### src/rtl/axis_zmod_pkg.sv
// Shared constants and the packed two-channel sample type for the ZMOD decimator.
package axis_zmod_pkg;

  localparam int CH_WIDTH = 16;
  localparam int SAT_MAX  = 32767;
  localparam int SAT_MIN  = -32768;

  typedef struct packed {
    logic signed [CH_WIDTH-1:0] b;
    logic signed [CH_WIDTH-1:0] a;
  } sample_t;

endpackage

### src/rtl/axis_zmod_sat_shift.sv
// One channel of block-sum post-processing: arithmetic shift, optional rounding, 16-bit saturation.
// Define AXIS_ZMOD_DECIMATOR_ROUNDING_EN for round-half-up; otherwise truncation toward -inf.
module axis_zmod_sat_shift
  import axis_zmod_pkg::*;
#(
  parameter int ACC_WIDTH = 32
) (
  input  logic signed [ACC_WIDTH-1:0] sum,
  input  logic        [4:0]           shift,
  output logic signed [CH_WIDTH-1:0]  result
);

  // One guard bit so the rounding bias cannot wrap a near-full-scale sum.
  localparam int EXT_W = ACC_WIDTH + 1;
  localparam logic signed [EXT_W-1:0] MAX_EXT = EXT_W'(SAT_MAX);
  localparam logic signed [EXT_W-1:0] MIN_EXT = EXT_W'(SAT_MIN);

  logic signed [EXT_W-1:0] ext;
  logic signed [EXT_W-1:0] biased;
  logic signed [EXT_W-1:0] shifted;

  // NOTE: every always_comb output gets a default first so no path can infer a latch.
  always_comb begin
    ext    = {sum[ACC_WIDTH-1], sum};
    biased = ext;
`ifdef AXIS_ZMOD_DECIMATOR_ROUNDING_EN
    if (shift != 5'd0) begin
      biased = ext + $signed((EXT_W'(1) << shift) >> 1);
    end
`endif
    shifted = biased >>> shift;
    if (shifted > MAX_EXT) begin
      result = CH_WIDTH'(SAT_MAX);
    end else if (shifted < MIN_EXT) begin
      result = CH_WIDTH'(SAT_MIN);
    end else begin
      result = shifted[CH_WIDTH-1:0];
    end
  end

endmodule

### src/rtl/axis_zmod_decimator.sv
// Boxcar-average decimator for the ZMOD ADC stream: sum R samples per channel, shift, saturate, emit on AXIS.
// Optional rounding is selected with AXIS_ZMOD_DECIMATOR_ROUNDING_EN (see axis_zmod_sat_shift).
module axis_zmod_decimator
  import axis_zmod_pkg::*;
#(
  parameter int AXIS_TDATA_WIDTH = 32,
  parameter int CNTR_WIDTH       = 16,
  parameter int ACC_WIDTH        = 32
) (
  input  logic                        aclk,
  input  logic                        aresetn,
  input  logic [CNTR_WIDTH-1:0]       cfg_ratio,
  input  logic [4:0]                  cfg_shift,
  input  logic                        s_axis_tvalid,
  input  logic [AXIS_TDATA_WIDTH-1:0] s_axis_tdata,
  input  logic                        m_axis_tready,
  output logic                        m_axis_tvalid,
  output logic [AXIS_TDATA_WIDTH-1:0] m_axis_tdata,
  output logic [31:0]                 sts_drops
);

  sample_t in_s;
  assign in_s = s_axis_tdata[2*CH_WIDTH-1:0];

  logic [CNTR_WIDTH-1:0]       cnt, ratio_q, ratio_now;
  logic [4:0]                  shift_q, shift_now;
  logic signed [ACC_WIDTH-1:0] acc_a, acc_b, sx_a, sx_b, sum_a, sum_b;
  logic                        first, last;

  // Block framing: the first sample of a block picks up fresh cfg and restarts the sum.
  always_comb begin
    first     = (cnt == '0);
    ratio_now = first ? ((cfg_ratio == '0) ? CNTR_WIDTH'(1) : cfg_ratio) : ratio_q;
    shift_now = first ? cfg_shift : shift_q;
    sx_a      = {{(ACC_WIDTH-CH_WIDTH){in_s.a[CH_WIDTH-1]}}, in_s.a};
    sx_b      = {{(ACC_WIDTH-CH_WIDTH){in_s.b[CH_WIDTH-1]}}, in_s.b};
    sum_a     = (first ? '0 : acc_a) + sx_a;
    sum_b     = (first ? '0 : acc_b) + sx_b;
    last      = (cnt == ratio_now - CNTR_WIDTH'(1));
  end

  logic                        sum_valid;
  logic signed [ACC_WIDTH-1:0] sum_a_q, sum_b_q;
  logic [4:0]                  sum_shift_q;

  // NOTE: sequential state uses non-blocking assignments so every register samples pre-edge values.
  always_ff @(posedge aclk or negedge aresetn) begin
    if (!aresetn) begin
      cnt         <= '0;
      ratio_q     <= '0;
      shift_q     <= '0;
      acc_a       <= '0;
      acc_b       <= '0;
      sum_valid   <= 1'b0;
      sum_a_q     <= '0;
      sum_b_q     <= '0;
      sum_shift_q <= '0;
    end else begin
      sum_valid <= s_axis_tvalid & last;
      if (s_axis_tvalid) begin
        ratio_q <= ratio_now;
        shift_q <= shift_now;
        if (last) begin
          cnt         <= '0;
          acc_a       <= '0;
          acc_b       <= '0;
          sum_a_q     <= sum_a;
          sum_b_q     <= sum_b;
          sum_shift_q <= shift_now;
        end else begin
          cnt   <= cnt + CNTR_WIDTH'(1);
          acc_a <= sum_a;
          acc_b <= sum_b;
        end
      end
    end
  end

  logic signed [CH_WIDTH-1:0] sat_a, sat_b;

  axis_zmod_sat_shift #(.ACC_WIDTH(ACC_WIDTH)) u_sat_a (
    .sum    (sum_a_q),
    .shift  (sum_shift_q),
    .result (sat_a)
  );

  axis_zmod_sat_shift #(.ACC_WIDTH(ACC_WIDTH)) u_sat_b (
    .sum    (sum_b_q),
    .shift  (sum_shift_q),
    .result (sat_b)
  );

  logic    s1_valid;
  sample_t s1_q, out_q;

  // NOTE: datapath registers are reset too, because m_axis_tdata must read 0 out of reset.
  always_ff @(posedge aclk or negedge aresetn) begin
    if (!aresetn) begin
      s1_valid      <= 1'b0;
      s1_q          <= '0;
      out_q         <= '0;
      m_axis_tvalid <= 1'b0;
      sts_drops     <= '0;
    end else begin
      s1_valid <= sum_valid;
      if (sum_valid) begin
        s1_q <= '{b: sat_b, a: sat_a};
      end
      if (s1_valid) begin
        // A word accepted this cycle frees the register for the incoming result.
        if (!m_axis_tvalid || m_axis_tready) begin
          out_q         <= s1_q;
          m_axis_tvalid <= 1'b1;
        end else if (sts_drops != '1) begin
          sts_drops <= sts_drops + 32'd1;
        end
      end else if (m_axis_tready) begin
        m_axis_tvalid <= 1'b0;
      end
    end
  end

  assign m_axis_tdata = AXIS_TDATA_WIDTH'(out_q);

endmodule

### config.mk
export PLATFORM = asap7
export DESIGN_NAME = axis_zmod_decimator
export DESIGN_NICKNAME = d
export VERILOG_FILES = /design/src/rtl/axis_zmod_pkg.sv /design/src/rtl/axis_zmod_sat_shift.sv /design/src/rtl/axis_zmod_decimator.sv
export SDC_FILE = /design/constraint.sdc
export NUM_CORES = 1
export LEC_CHECK = 0
export ABC_AREA = 1
export BUFFER_PORTS_ARGS = -buffer_cell BUFx2_ASAP7_75t_R
export CAP_MARGIN = 10
export CORE_AREA = 2 2 39.1 28.2
export CORNER = BC
export CTS_CLUSTER_SIZE = 20
export DETAILED_ROUTE_END_ITERATION = 8
export DIE_AREA = 0 0 41.1 30.2
export GPL_ROUTABILITY_DRIVEN = 0
export PLACE_DENSITY = 0.68
export SLEW_MARGIN = 25
export SYNTH_ARGS = -nofsm -noshare
export SYNTH_HDL_FRONTEND = slang
export SYNTH_HIERARCHICAL = 1
export SYNTH_MINIMUM_KEEP_SIZE = 0
export SYNTH_SLANG_ARGS = --single-unit
### constraint.sdc
# times in ps, capacitances in fF
create_clock -name aclk -period 740 [get_ports aclk]
set_clock_uncertainty 15 [all_clocks]
set_input_delay 148 -clock aclk [delete_from_list [all_inputs] [get_ports aclk]]
set_output_delay 148 -clock aclk [all_outputs]
set_load 3 [all_outputs]
# Yosys cells after proc, flatten, opt, wreduce, memory -nomap -nowiden
# Index checks and enable logic that the tools add are counted.
word_totals:
  ff_bits: 269
  inputBits: 57
  output_inout_bits: 65
  elab_cells: 56
classes:
  add_sub_neg: 5
  order_cmp: 4
  eq_ne: 3
  shifts: 2
  mux: 15
  bitwise_logic: 2
  reduce_logical: 9
ops:
  columns: ["operator", "count"]
  rows:
  - ["$mux 32", 4]
  - ["$mux 16", 7]
  - ["$gt 33x16->1 const B", 2]
  - ["$lt 33x16->1 const B", 2]
  - ["$sshr 32x5->33", 2]
  - ["$add 32x32->32", 2]
  - ["$add 32x1->32 const B", 1]
  - ["$logic_not 16->1", 2]
  - ["$ne 32x32->1 const B", 1]
  - ["$add 16x1->16 const B", 1]
  - ["$eq 16x16->1", 1]
  - ["$sub 16x1->16 const B", 1]
  - ["$reduce_and 2->1", 3]
  - ["$mux 5", 1]
  - ["$mux 1", 3]
  - ["$reduce_and 3->1", 1]
  - ["$ne 2x1->1 const B", 1]
  - ["$reduce_bool 2->1", 1]
  - ["$and 1x1->1", 1]
  - ["$logic_not 1->1", 1]
  - ["$logic_or 1x1->1", 1]
  - ["$not 1->1", 1]

# Logic depth before layout (Yosys ltp)
# Gate-level depths: netlist of run 1.
logic_depth:
  word_depth: 6
  mapped_depth: 22
  depth_no_buf: 19

# Modules after synthesis
# Netlist of run 1, hierarchy kept.
by_module_without_submodules:
  columns: ["mod", "n_inst", "cells_per_inst", "area_per_inst_um2"]
  rows:
  - ["axis_zmod_decimator", 1, 2632, 322.524]
  - ["axis_zmod_sat_shift", 2, 382, 39.089]

# Worst setup path after synthesis of run 1
# No wires, ideal clock.
synth_timing:
  path_type: "input to register"
  startpoint: "input cfg_ratio[3]"
  endpoint: "register acc_a[20]"
  setup_time_ps: 14.7
  t_arrival_ps: 437.6
  path_slack_ps: 272.7
  stages: 16
  n_path_buf: 2
  path_cell_list: "INVx1 NAND2x1 NOR2x1 AOI21x1 OAI21x1 NOR2x2 NAND2x2 NOR2x2 NAND2x1 OAI21x1 NAND3x1 NOR2x1 NAND3x2 BUFx4f BUFx6f AO31x2"
synth_via:
  elab_chain_cells: 6
synth_rtl:
  columns: ["item", "line_no", "text"]
  rows:
  - ["start: declaration", "axis_zmod_decimator.sv:12", "input logic [CNTR_WIDTH-1:0] cfg_ratio,"]
  - ["$logic_not 16->1", "axis_zmod_decimator.sv:33", "ratio_now = first ? ((cfg_ratio == '0) ? CNTR_WIDTH'(1) : cfg_ratio) : ratio_q;"]
  - ["$mux 16 (*) (2 in series)", "axis_zmod_decimator.sv:33", null]
  - ["$sub 16x1->16 (*)", "axis_zmod_decimator.sv:39", "last = (cnt == ratio_now - CNTR_WIDTH'(1));"]
  - ["$eq 16x16->1 (*)", "axis_zmod_decimator.sv:39", null]
  - ["$mux 32 (*)", "axis_zmod_decimator.sv:63", "if (last) begin"]
  - ["end signal: assignment", "axis_zmod_decimator.sv:72", "acc_a <= sum_a;"]
  - ["end: declaration", "axis_zmod_decimator.sv:27", "logic signed [ACC_WIDTH-1:0] acc_a, acc_b, sx_a, sx_b, sum_a, sum_b;"]
# Every way passes the cells marked *; elsewhere a longest branch is shown, timed or not.
# A chain may end at the register's enable or synchronous reset.

# Worst setup path after layout of run 1
layout_timing:
  startpoint: "register cnt[12]"
  endpoint: "register cnt[6]"
layout_via:
  elab_chain_cells: 5
layout_rtl:
  columns: ["item", "line_no", "text"]
  rows:
  - ["start: declaration", "axis_zmod_decimator.sv:25", "logic [CNTR_WIDTH-1:0] cnt, ratio_q, ratio_now;"]
  - ["start signal: assignment", "axis_zmod_decimator.sv:71", "cnt <= cnt + CNTR_WIDTH'(1);"]
  - ["$logic_not 16->1", "axis_zmod_decimator.sv:32", "first = (cnt == '0);"]
  - ["$mux 16", "axis_zmod_decimator.sv:33", null]
  - ["$sub 16x1->16", "axis_zmod_decimator.sv:39", null]
  - ["$eq 16x16->1 (*)", "axis_zmod_decimator.sv:39", null]
  - ["$mux 16 (*)", "axis_zmod_decimator.sv:63", null]
# Marked as above.

==> metrics.cfg, run 1 <==
[clocking]
h-tree-depth = 1
cts_buffer_depth = 3
ctsHoldBuffers = 0
insertion_delay_ps = 72
clkTransAtPathRegs_ps = 13
root_buffer = BUFx8
cts_buffers = 18
cts_resized = 0
postCtsSetupRepairBufs = 0
cts_tree = built
clock-sinks = 269

[logic_synthesis]
yosysWarnings = 34
synth_top_area_cell = DFFASRHQNx1
synth_adder_area_share = 0.0003275
netlist_area_sq_um = 400.7
syn_avg_cell_area_sq_um = 0.1180
synth_cell_type_count = 37
syn_inst = 3396
synth.top_cells.by_area = DFFASRHQNx1 25%, OAI21x1 12%, NAND2x1 12%
synth-xor-area-share = 0.05323
synth-simple-area-share = 0.3189
synth_top_area_share = 0.2545
seq_area_frac_synth = 0.2545
synth_compound_area_frac = 0.2830
ys_ff_latch = 269
synth_comb_area_leader = simple AND/OR/NAND/NOR gates

[sta]
fin_crit_ps = 631.2
hold_ws_ps = 26.41
maxSlewHeadroom = 0.1299
setup_tns_ps = 0
fmax_ghz = 1.584
setup_viol = 0
tightest_slew_ps = 278.4
hold_viol_final = 0
finalMaxSlewViolations = 0
min_period_over_period = 0.8529
rsz0062_at_grt = no

[route]
drt_pass1_iterations = 4
highest_layer = M6
routed-wl-m3_um = 3443
drtIter0Drc = 495
drt-m2-wl_um = 4057
routed_wl_um = 8636
drc = 0
ant_nets = 0
routedWlPerCell_um = 2.199
vias = 28310
vias_per_cell = 7.207
dr_wl_m4_um = 974

[floorplan]
dieArea_sq_um = 1241
die_y_um = 30.20
core-area_sq_um = 960.2
start_util = 0.4173
die_w_um = 41.10
ios = 122
rows = 96

[global_routing]
grt_overflow = 0
grt_first_pass_wirelength_um = 13420
track_usage = 0.08259
grt_pass1_vias = 24300
grt_max_degree = 102

[worst_setup_path]
timing.rr.end = cnt[6]
worstSetupPathType = reg -> reg
worstSetupPathDepth = 17
crit_buf_inv = 2
path_common_cell = NOR2x1
cp-startpoint = cnt[12]
cp-end-kind = flip-flop
critPathSlowestCell = NOR2x2
worstReg2RegStart = cnt[12]
start_kind = flip-flop
worst_ep_required_time_ps = 777
endpoint = cnt[6]
crit_fanout = 80
cp.arrival_ps = 668
crit_chain = NAND2x1 -> NOR2x1 -> NAND2x2 -> NOR2x1 -> BUFx3 -> NOR2x1 -> NOR2x1 -> NAND2x1 -> NOR2x1 -> NAND2x1 -> NOR2x1 -> OAI21x1 -> NOR2x1 -> NAND3x2 -> BUFx6f -> NOR2x2 -> NOR2x1
rr_worst_depth = 17
cp_top_family = simple AND/OR/NAND/NOR gates
r2r_slack_ps = 109
slowest_delay_ps = 78

[status]
outcome = complete, no violations

[flow_run]
drv_cap = 0

[placed_design]
place_area_sq_um = 418.1
portBuffers = 121
dpl.hpwl_um = 6910

[cells_and_area]
nFillCells = 5002
diodes = 0
fin_area_sq_um = 425.2
final_layout_size_suffix_gt1_frac = 0.1519
final_net_count = 3737
areaGrowthSynthToFinish_pct = 6.124

[pwr]
ir_drop_uv = 2794
p_leak_uw = 0.2432
power_density_nw_per_um2 = 7098

[worst_hold_path]
worstHoldPathType = reg -> reg

[cell usage in the layout (no fill, tap or decap), types with 4 or more instances in the layout]
cell type      n
AND2x2        68
AND3x1        44
AND4x1         9
AO21x1       154
AO31x2        10
AOI21x1      334
BUFx16f       17
BUFx2        119
BUFx3         23
BUFx8          5
DFFASRHQNx1  269
INVx1        497
INVx2         11
NAND2x1      537
NAND2x2       46
NAND3x1      112
NOR2x1       443
NOR2x2         8
NOR3x1        14
OA211x2        4
OA21x2        93
OAI21x1      413
OR3x1         25
TIEHIx1      269
XNOR2x2       12
XOR2x2       121
[through the flow]
stage,setup slack (ps),power (uW),std cells,utilization
after floorplan,272.7,2312,3664,-
after global placement,172.8,2551,3898,0.4350
after detailed placement,161.4,2559,3900,0.4354
after CTS,196.1,3020,3927,0.4425
after global routing,120.4,3138,3928,0.4429
final,108.8,3018,3928,0.4429
[routing by layer]
| metal | GRT usage | vias to the layer above |
|---|---|---|
| M7 | 0 | - |
| M6 | 0 | 0 |
| M5 | 0.009373 | 4 |
| M4 | 0.02239 | 120 |
| M3 | 0.1335 | 1381 |
| M2 | 0.2412 | 15730 |
| M1 | - | 11080 |
[registers in the layout, summed over array words and instances (netlist names)]
register / flops
acc_a: 32
acc_b: 32
cnt: 16
m_axis_tdata: 32
m_axis_tvalid: 1
ratio_q: 16
s1_q: 32
s1_valid: 1
shift_q: 5
sts_drops: 32
sum_a_q: 32
sum_b_q: 32
sum_shift_q: 5
sum_valid: 1
[area by class of cell]
type	instances	area (sq um)	area share
Clock buffer	23	6.474	0.01522
Clock inverter	4	0.3645	0.0008572
Inverter	512	22.70	0.05338
Multi-Input combinational cell	2460	262.9	0.6182
Sequential cell	269	102.0	0.2398
Tap cell	241	7.028	0.01653
Tie cell	269	11.77	0.02767
Timing Repair Buffer	150	12.07	0.02839
[power by group]
part / internal, uW / switching, uW
Combinational: 691 / 1270
Sequential: 524 / 70.6
Clock: 249 / 209
[synthesized netlist by cell type, drive strengths merged]
library cell	n
INV	512
DFFASRHQN	269
AO21	154
AND5	1
MAJ	1
XNOR2	12
TIEHI	1
NOR2	451
OR2	3
AND3	44
AND4	9
OR4	3
XOR2	121
AND2	68
OAI21	413
AOI211	3
OA211	4
OR3	25
NAND3	113
OA21	93
AOI21	334
NOR3	15
NAND2	583
AO31	10
BUF	154
[how the worst min path moves through the flow]
stage	start	endpoint	slack, ps	cells past startpoint
finish	sts_drops[31]	sts_drops[31]	26	1
global route	s1_valid	m_axis_tvalid	28	1
CTS	s1_valid	m_axis_tvalid	24	1
detailed placement	sts_drops[31]	sts_drops[31]	27	1
global placement	sts_drops[31]	sts_drops[31]	26	1
floorplan	s1_valid	m_axis_tvalid	25	1
[kinds of logic after synthesis]
family                   after synthesis
AO/OA/AOI/OAI                       1011
XOR/XNOR                             133
AND/OR/NAND/NOR                     1315
other                                  1
flip-flops                           269
adder cells (fa/ha/maj)                1
buffers and inverters                666
No activity file was read; power rests on OpenSTA's default activity.
==> inputs of run 2 (changes only) <==
--- a/config.mk
+++ b/config.mk
@@ -8,13 +8,13 @@
 export ABC_AREA = 1
 export BUFFER_PORTS_ARGS = -buffer_cell BUFx2_ASAP7_75t_R
 export CAP_MARGIN = 10
-export CORE_AREA = 2 2 39.1 28.2
+export CORE_AREA = 1 1 32 23
 export CORNER = BC
 export CTS_CLUSTER_SIZE = 20
 export DETAILED_ROUTE_END_ITERATION = 8
-export DIE_AREA = 0 0 41.1 30.2
+export DIE_AREA = 0 0 33 24
 export GPL_ROUTABILITY_DRIVEN = 0
-export PLACE_DENSITY = 0.68
+export PLACE_DENSITY = 0.87
 export SLEW_MARGIN = 25
 export SYNTH_ARGS = -nofsm -noshare
 export SYNTH_HDL_FRONTEND = slang
==> metrics.cfg, run 2 (synthesized netlist as in run 1, its figures left out) <==
[route]
dr_wl_m4_um = 1253
routed-wl-m3_um = 3373
routedWlPerCell_um = 2.058
drt-m2-wl_um = 3222
vias_per_cell = 7.442
routed_wl_um = 7994
drc = 0
vias = 28900
drt_pass1_iterations = 6
drtIter0Drc = 585
ant_nets = 0

[cells_and_area]
final_net_count = 3735
seqCellArea_sq_um = 102.0
areaGrowthSynthToFinish_pct = 5.793
final_common_cell = NAND2x1
layout_common_cells = 537 x NAND2x1, 497 x INVx1, 443 x NOR2x1, 413 x OAI21x1, 334 x AOI21x1
diodes = 0
final_layout_size_suffix_gt1_frac = 0.1505
fin_area_sq_um = 423.9
multi_input_area_sq_um = 262.9
nFillCells = 3531

[pwr]
seqPwrFrac = 0.203
p_switching_uw = 1526
swShare = 0.5174
power_frac_comb = 0.661
internal-power_uw = 1423
power_density_nw_per_um2 = 6958
p_leak_uw = 0.2437
ir_drop_uv = 3319
power.clock.fraction = 0.136

[clocking]
clock-sinks = 269
cts_buffer_depth = 3
root_buffer = BUFx8
clkTransAtPathRegs_ps = 13
ctsHoldBuffers = 0
postCtsSetupRepairBufs = 0
cts_tree = built
cts_resized = 0
h-tree-depth = 1
cts_buffers = 17
insertion_delay_ps = 69

[sta]
hold_viol_final = 0
fmax_ghz = 1.728
maxSlewHeadroom = 0.3205
setup_tns_ps = 0
finalMaxSlewViolations = 0
fin_crit_ps = 578.9
tightest_slew_ps = 217.4
min_period_over_period = 0.7823
setup_viol = 0
rsz0062_at_grt = no

[global_routing]
grt_first_pass_wirelength_um = 12770
track_usage = 0.1202
grt_overflow = 0
grt_max_degree = 101
grt_pass1_vias = 25200

[worst_setup_path]
worstSetupPathType = reg -> reg
critPathSlowestCell = DFFASRHQNx1
rr_worst_depth = 17
path_common_cell = NOR2x1
start_kind = flip-flop
worst_ep_required_time_ps = 776
crit_fanout = 74
cp-end-kind = flip-flop
crit_chain = NAND2x1 -> NOR2x1 -> NAND2x2 -> NOR2x1 -> BUFx3 -> OAI21x1 -> NOR2x1 -> NAND2x1 -> NOR2x1 -> NAND2x1 -> NOR2x1 -> OAI21x1 -> NOR2x1 -> NAND3x2 -> BUFx6f -> OAI21x1 -> NAND2x1
slowest_delay_ps = 68
cp.arrival_ps = 615

[floorplan]
core-area_sq_um = 676.7
ios = 122
start_util = 0.5921
rows = 81
die_w_um = 33
die_y_um = 24
dieArea_sq_um = 792.0

[placed_design]
dpl.hpwl_um = 6381
portBuffers = 121
place_area_sq_um = 417.0

[flow_run]
drv_cap = 0

[status]
outcome = complete, no violations

[worst_hold_path]
hold_path_depth = 1
worstHoldPathType = reg -> reg

-- run 2: changes by cell type in the layout (fill, tap and decap cells not counted), moves of 2 or more --
cell,delta
BUFx3,-11
BUFx6f,+7
BUFx12,-2
BUFx2,+2
INVx5,-2
-- run 2: path summary, 6_finish.rpt --
| check | slack [ps] | end | from |
|---|---|---|---|
| setup / recovery | 161 | sum_a_q[6] | cnt[3] |
| hold reg to reg | 28 | m_axis_tvalid | m_axis_tvalid |
| setup reg to reg | 161 | sum_a_q[6] | cnt[3] |
| max in group asynchronous | 520 | acc_a[12] | aresetn |
| min in group asynchronous | 70 | m_axis_tdata[27] | aresetn |
| hold / removal | 28 | m_axis_tvalid | m_axis_tvalid |
-- run 2: final cells by class --
type,count,area share
multi-input combinational,2460,0.6201
sequential,269,0.2406
inverter,512,0.05355
timing repair buffer,149,0.03089
tie,269,0.02776
tap,203,0.01396
clock buffer,21,0.01300
clock inverter,1,0.0002064
-- run 2: power by group through the flow --
| stage | sequential, uW | clock [uW] | combinational, uW |
|---|---|---|---|
| 5_1_grt | 603 | 420 | 2030 |
| 2_1_floorplan | 580 | 0 | 1730 |
| 3_3_place_gp | 603 | 0 | 1910 |
| 3_5_place_dp | 604 | 0 | 1930 |
| 4_1_cts | 597 | 405 | 1940 |
| 6_report | 598 | 401 | 1950 |
-- run 2: metrics by stage --
stage	worst slack [ps]	hold slack, ps	instances	power, uW	util
after floorplan	272.7	24.58	3664	2312	-
after global placement	187.8	26.09	3853	2518	0.6150
after detailed placement	181.7	27.65	3858	2537	0.6163
after CTS	184.2	28.04	3880	2938	0.6245
after global routing	149.9	29.78	3884	3055	0.6264
final	161.1	28.19	3884	2950	0.6264
-- run 2: worst max-delay path, delay by kind of cell (launching register included) --
kind | cells | cell delay (ps)
compound gates | 3 | 53
flops | 1 | 68
buf+inv | 2 | 83
simple gates | 12 | 273
-- run 2: per-layer routing --
layer,vias to the layer above,GRT usage
M3,2029,0.2030
M2,15680,0.3444
M7,-,0
M4,122,0.03458
M1,11070,-
M6,2,0
M5,4,0.01445
==> inputs of run 3 (changes only) <==
==> constraint.sdc (replaced) <==
# times in ps, capacitances in fF
create_clock -name aclk -period 570 [get_ports aclk]
set_clock_uncertainty 15 [all_clocks]
set_input_delay 114 -clock aclk [delete_from_list [all_inputs] [get_ports aclk]]
set_output_delay 114 -clock aclk [all_outputs]
set_load 3 [all_outputs]
==> metrics.cfg, run 3 (synthesized netlist as in run 1, its figures left out) <==
[placed_design]
portBuffers = 121
dpl.hpwl_um = 6375
post-place-cells = 3867

[cells_and_area]
layout_common_cells = 537 x NAND2x1, 497 x INVx1, 443 x NOR2x1, 413 x OAI21x1, 334 x AOI21x1
final_net_count = 3741
final_cells = 3887
nFillCells = 3525
final_common_cell = NAND2x1
diodes = 0
final_layout_size_suffix_gt1_frac = 0.1512
areaGrowthSynthToFinish_pct = 5.662

[global_routing]
grt_pass1_vias = 25240
grt_max_degree = 88
grt_first_pass_wirelength_um = 12800
grt_overflow = 0
track_usage = 0.1203

[sta]
min_period_over_period = 0.9321
setup_viol = 0
setup_tns_ps = 0
fmax_ghz = 1.882
hold_viol_final = 0
tightest_slew_ps = 242.5
maxSlewHeadroom = 0.2420
fin_crit_ps = 531.3
finalMaxSlewViolations = 0
rsz0062_at_grt = no

[route]
drt_pass1_iterations = 4
routed_wl_um = 7987
ant_nets = 0
vias = 28980
drtIter0Drc = 638
vias_per_cell = 7.455
routedWlPerCell_um = 2.055
drc = 0

[floorplan]
rows = 81
die_w_um = 33
ios = 122
core-area_sq_um = 676.7
start_util = 0.5921
dieArea_sq_um = 792.0
die_y_um = 24

[status]
outcome = complete, no violations

[worst_setup_path]
cp-end-kind = flip-flop
timing.rr.end = sum_a_q[10]
start_kind = flip-flop
rr_worst_depth = 17
worst_ep_required_time_ps = 605
r2r_slack_ps = 39
worstReg2RegStart = cnt[3]
worstSetupPathType = reg -> reg
cp.arrival_ps = 566
crit_fanout = 77

[worst_hold_path]
hp-start = sts_drops[31]
hold_path_depth = 1
worstHoldPathType = reg -> reg
hold_end = sts_drops[31]

[clocking]
h-tree-depth = 1
cts_buffer_depth = 3
clock-sinks = 269
root_buffer = BUFx8
ctsHoldBuffers = 0
clkTransAtPathRegs_ps = 14
cts_resized = 0
cts_tree = built
postCtsSetupRepairBufs = 0
cts_buffers = 17
insertion_delay_ps = 69

[flow_run]
drv_cap = 0

[pwr]
p_leak_uw = 0.2422
ir_drop_uv = 3951
power_density_nw_per_um2 = 8995

==> run 3: worst max path at each step <==
| stage | from | to | depth (start not counted) |
|---|---|---|---|
| after global routing | cnt[3] | sum_a_q[12] | 17 |
| after global placement | cfg_ratio[1] | sum_a_q[12] | 17 |
| after floorplan | cfg_ratio[3] | acc_a[20] | 16 |
| after detailed placement | cfg_ratio[1] | sum_a_q[7] | 17 |
| final | cnt[3] | sum_a_q[10] | 17 |
| after CTS | cnt[3] | sum_a_q[10] | 17 |
==> run 3: critical path, cell delays in order, from the launching register on <==
cell and delay, ps:
DFFASRHQNx1 67, NAND2x1 21, NOR2x1 15, NAND2x2 20, NOR2x1 33, BUFx6f 30, OAI21x1 22, NOR2x1 20
NAND2x1 25, NOR2x1 23, NAND2x1 16, NOR2x1 10, OAI21x1 11, NOR2x1 15, NAND3x2 25, BUFx6f 38
OAI21x1 18, NAND2x1 15
==> run 3: where the power goes <==
part | switching, uW | internal, uW | leakage (uW)
clock | 252 | 258 | 0.00529
sequential | 94.3 | 681 | 0.0293
combinational | 1630 | 894 | 0.208
==> run 3: final cells by class <==
| class | instances | area, sq um | area share |
|---|---|---|---|
| multi-input cells | 2460 | 262.9 | 0.6209 |
| tie cells | 269 | 11.77 | 0.02779 |
| inverters | 512 | 22.70 | 0.05362 |
| well taps | 203 | 5.919 | 0.01398 |
| clock buffers | 18 | 5.190 | 0.01226 |
| repair buffers | 155 | 12.63 | 0.02982 |
| clock inverters | 1 | 0.3499 | 0.0008265 |
| flip-flops and latches | 269 | 102.0 | 0.2408 |
==> run 3: metrics by stage <==
step | hold slack [ps] | util | power (uW) | setup slack [ps] | instance area (sq um)
4_1_cts | 27.57 | 0.6252 | 3796 | 72.90 | 423.1
3_5_place_dp | 27.34 | 0.6170 | 3286 | 56.67 | 417.5
5_1_grt | 29.18 | 0.6257 | 3944 | 26.43 | 423.4
2_1_floorplan | 24.58 | - | 3002 | 136.7 | 412.4
3_3_place_gp | 26.15 | 0.6170 | 3262 | 67.04 | 417.5
6_report | 27.97 | 0.6257 | 3808 | 38.73 | 423.4
==> run 3: per-layer routing <==
metal  routed length, um  vias up  GRT usage
M7                     0        -          0
M6                     3        0          0
M5                   132        4    0.01269
M4                  1250      127    0.03229
M3                  3377     1996     0.2031
M2                  3222    15770     0.3487
M1                     -    11080          -
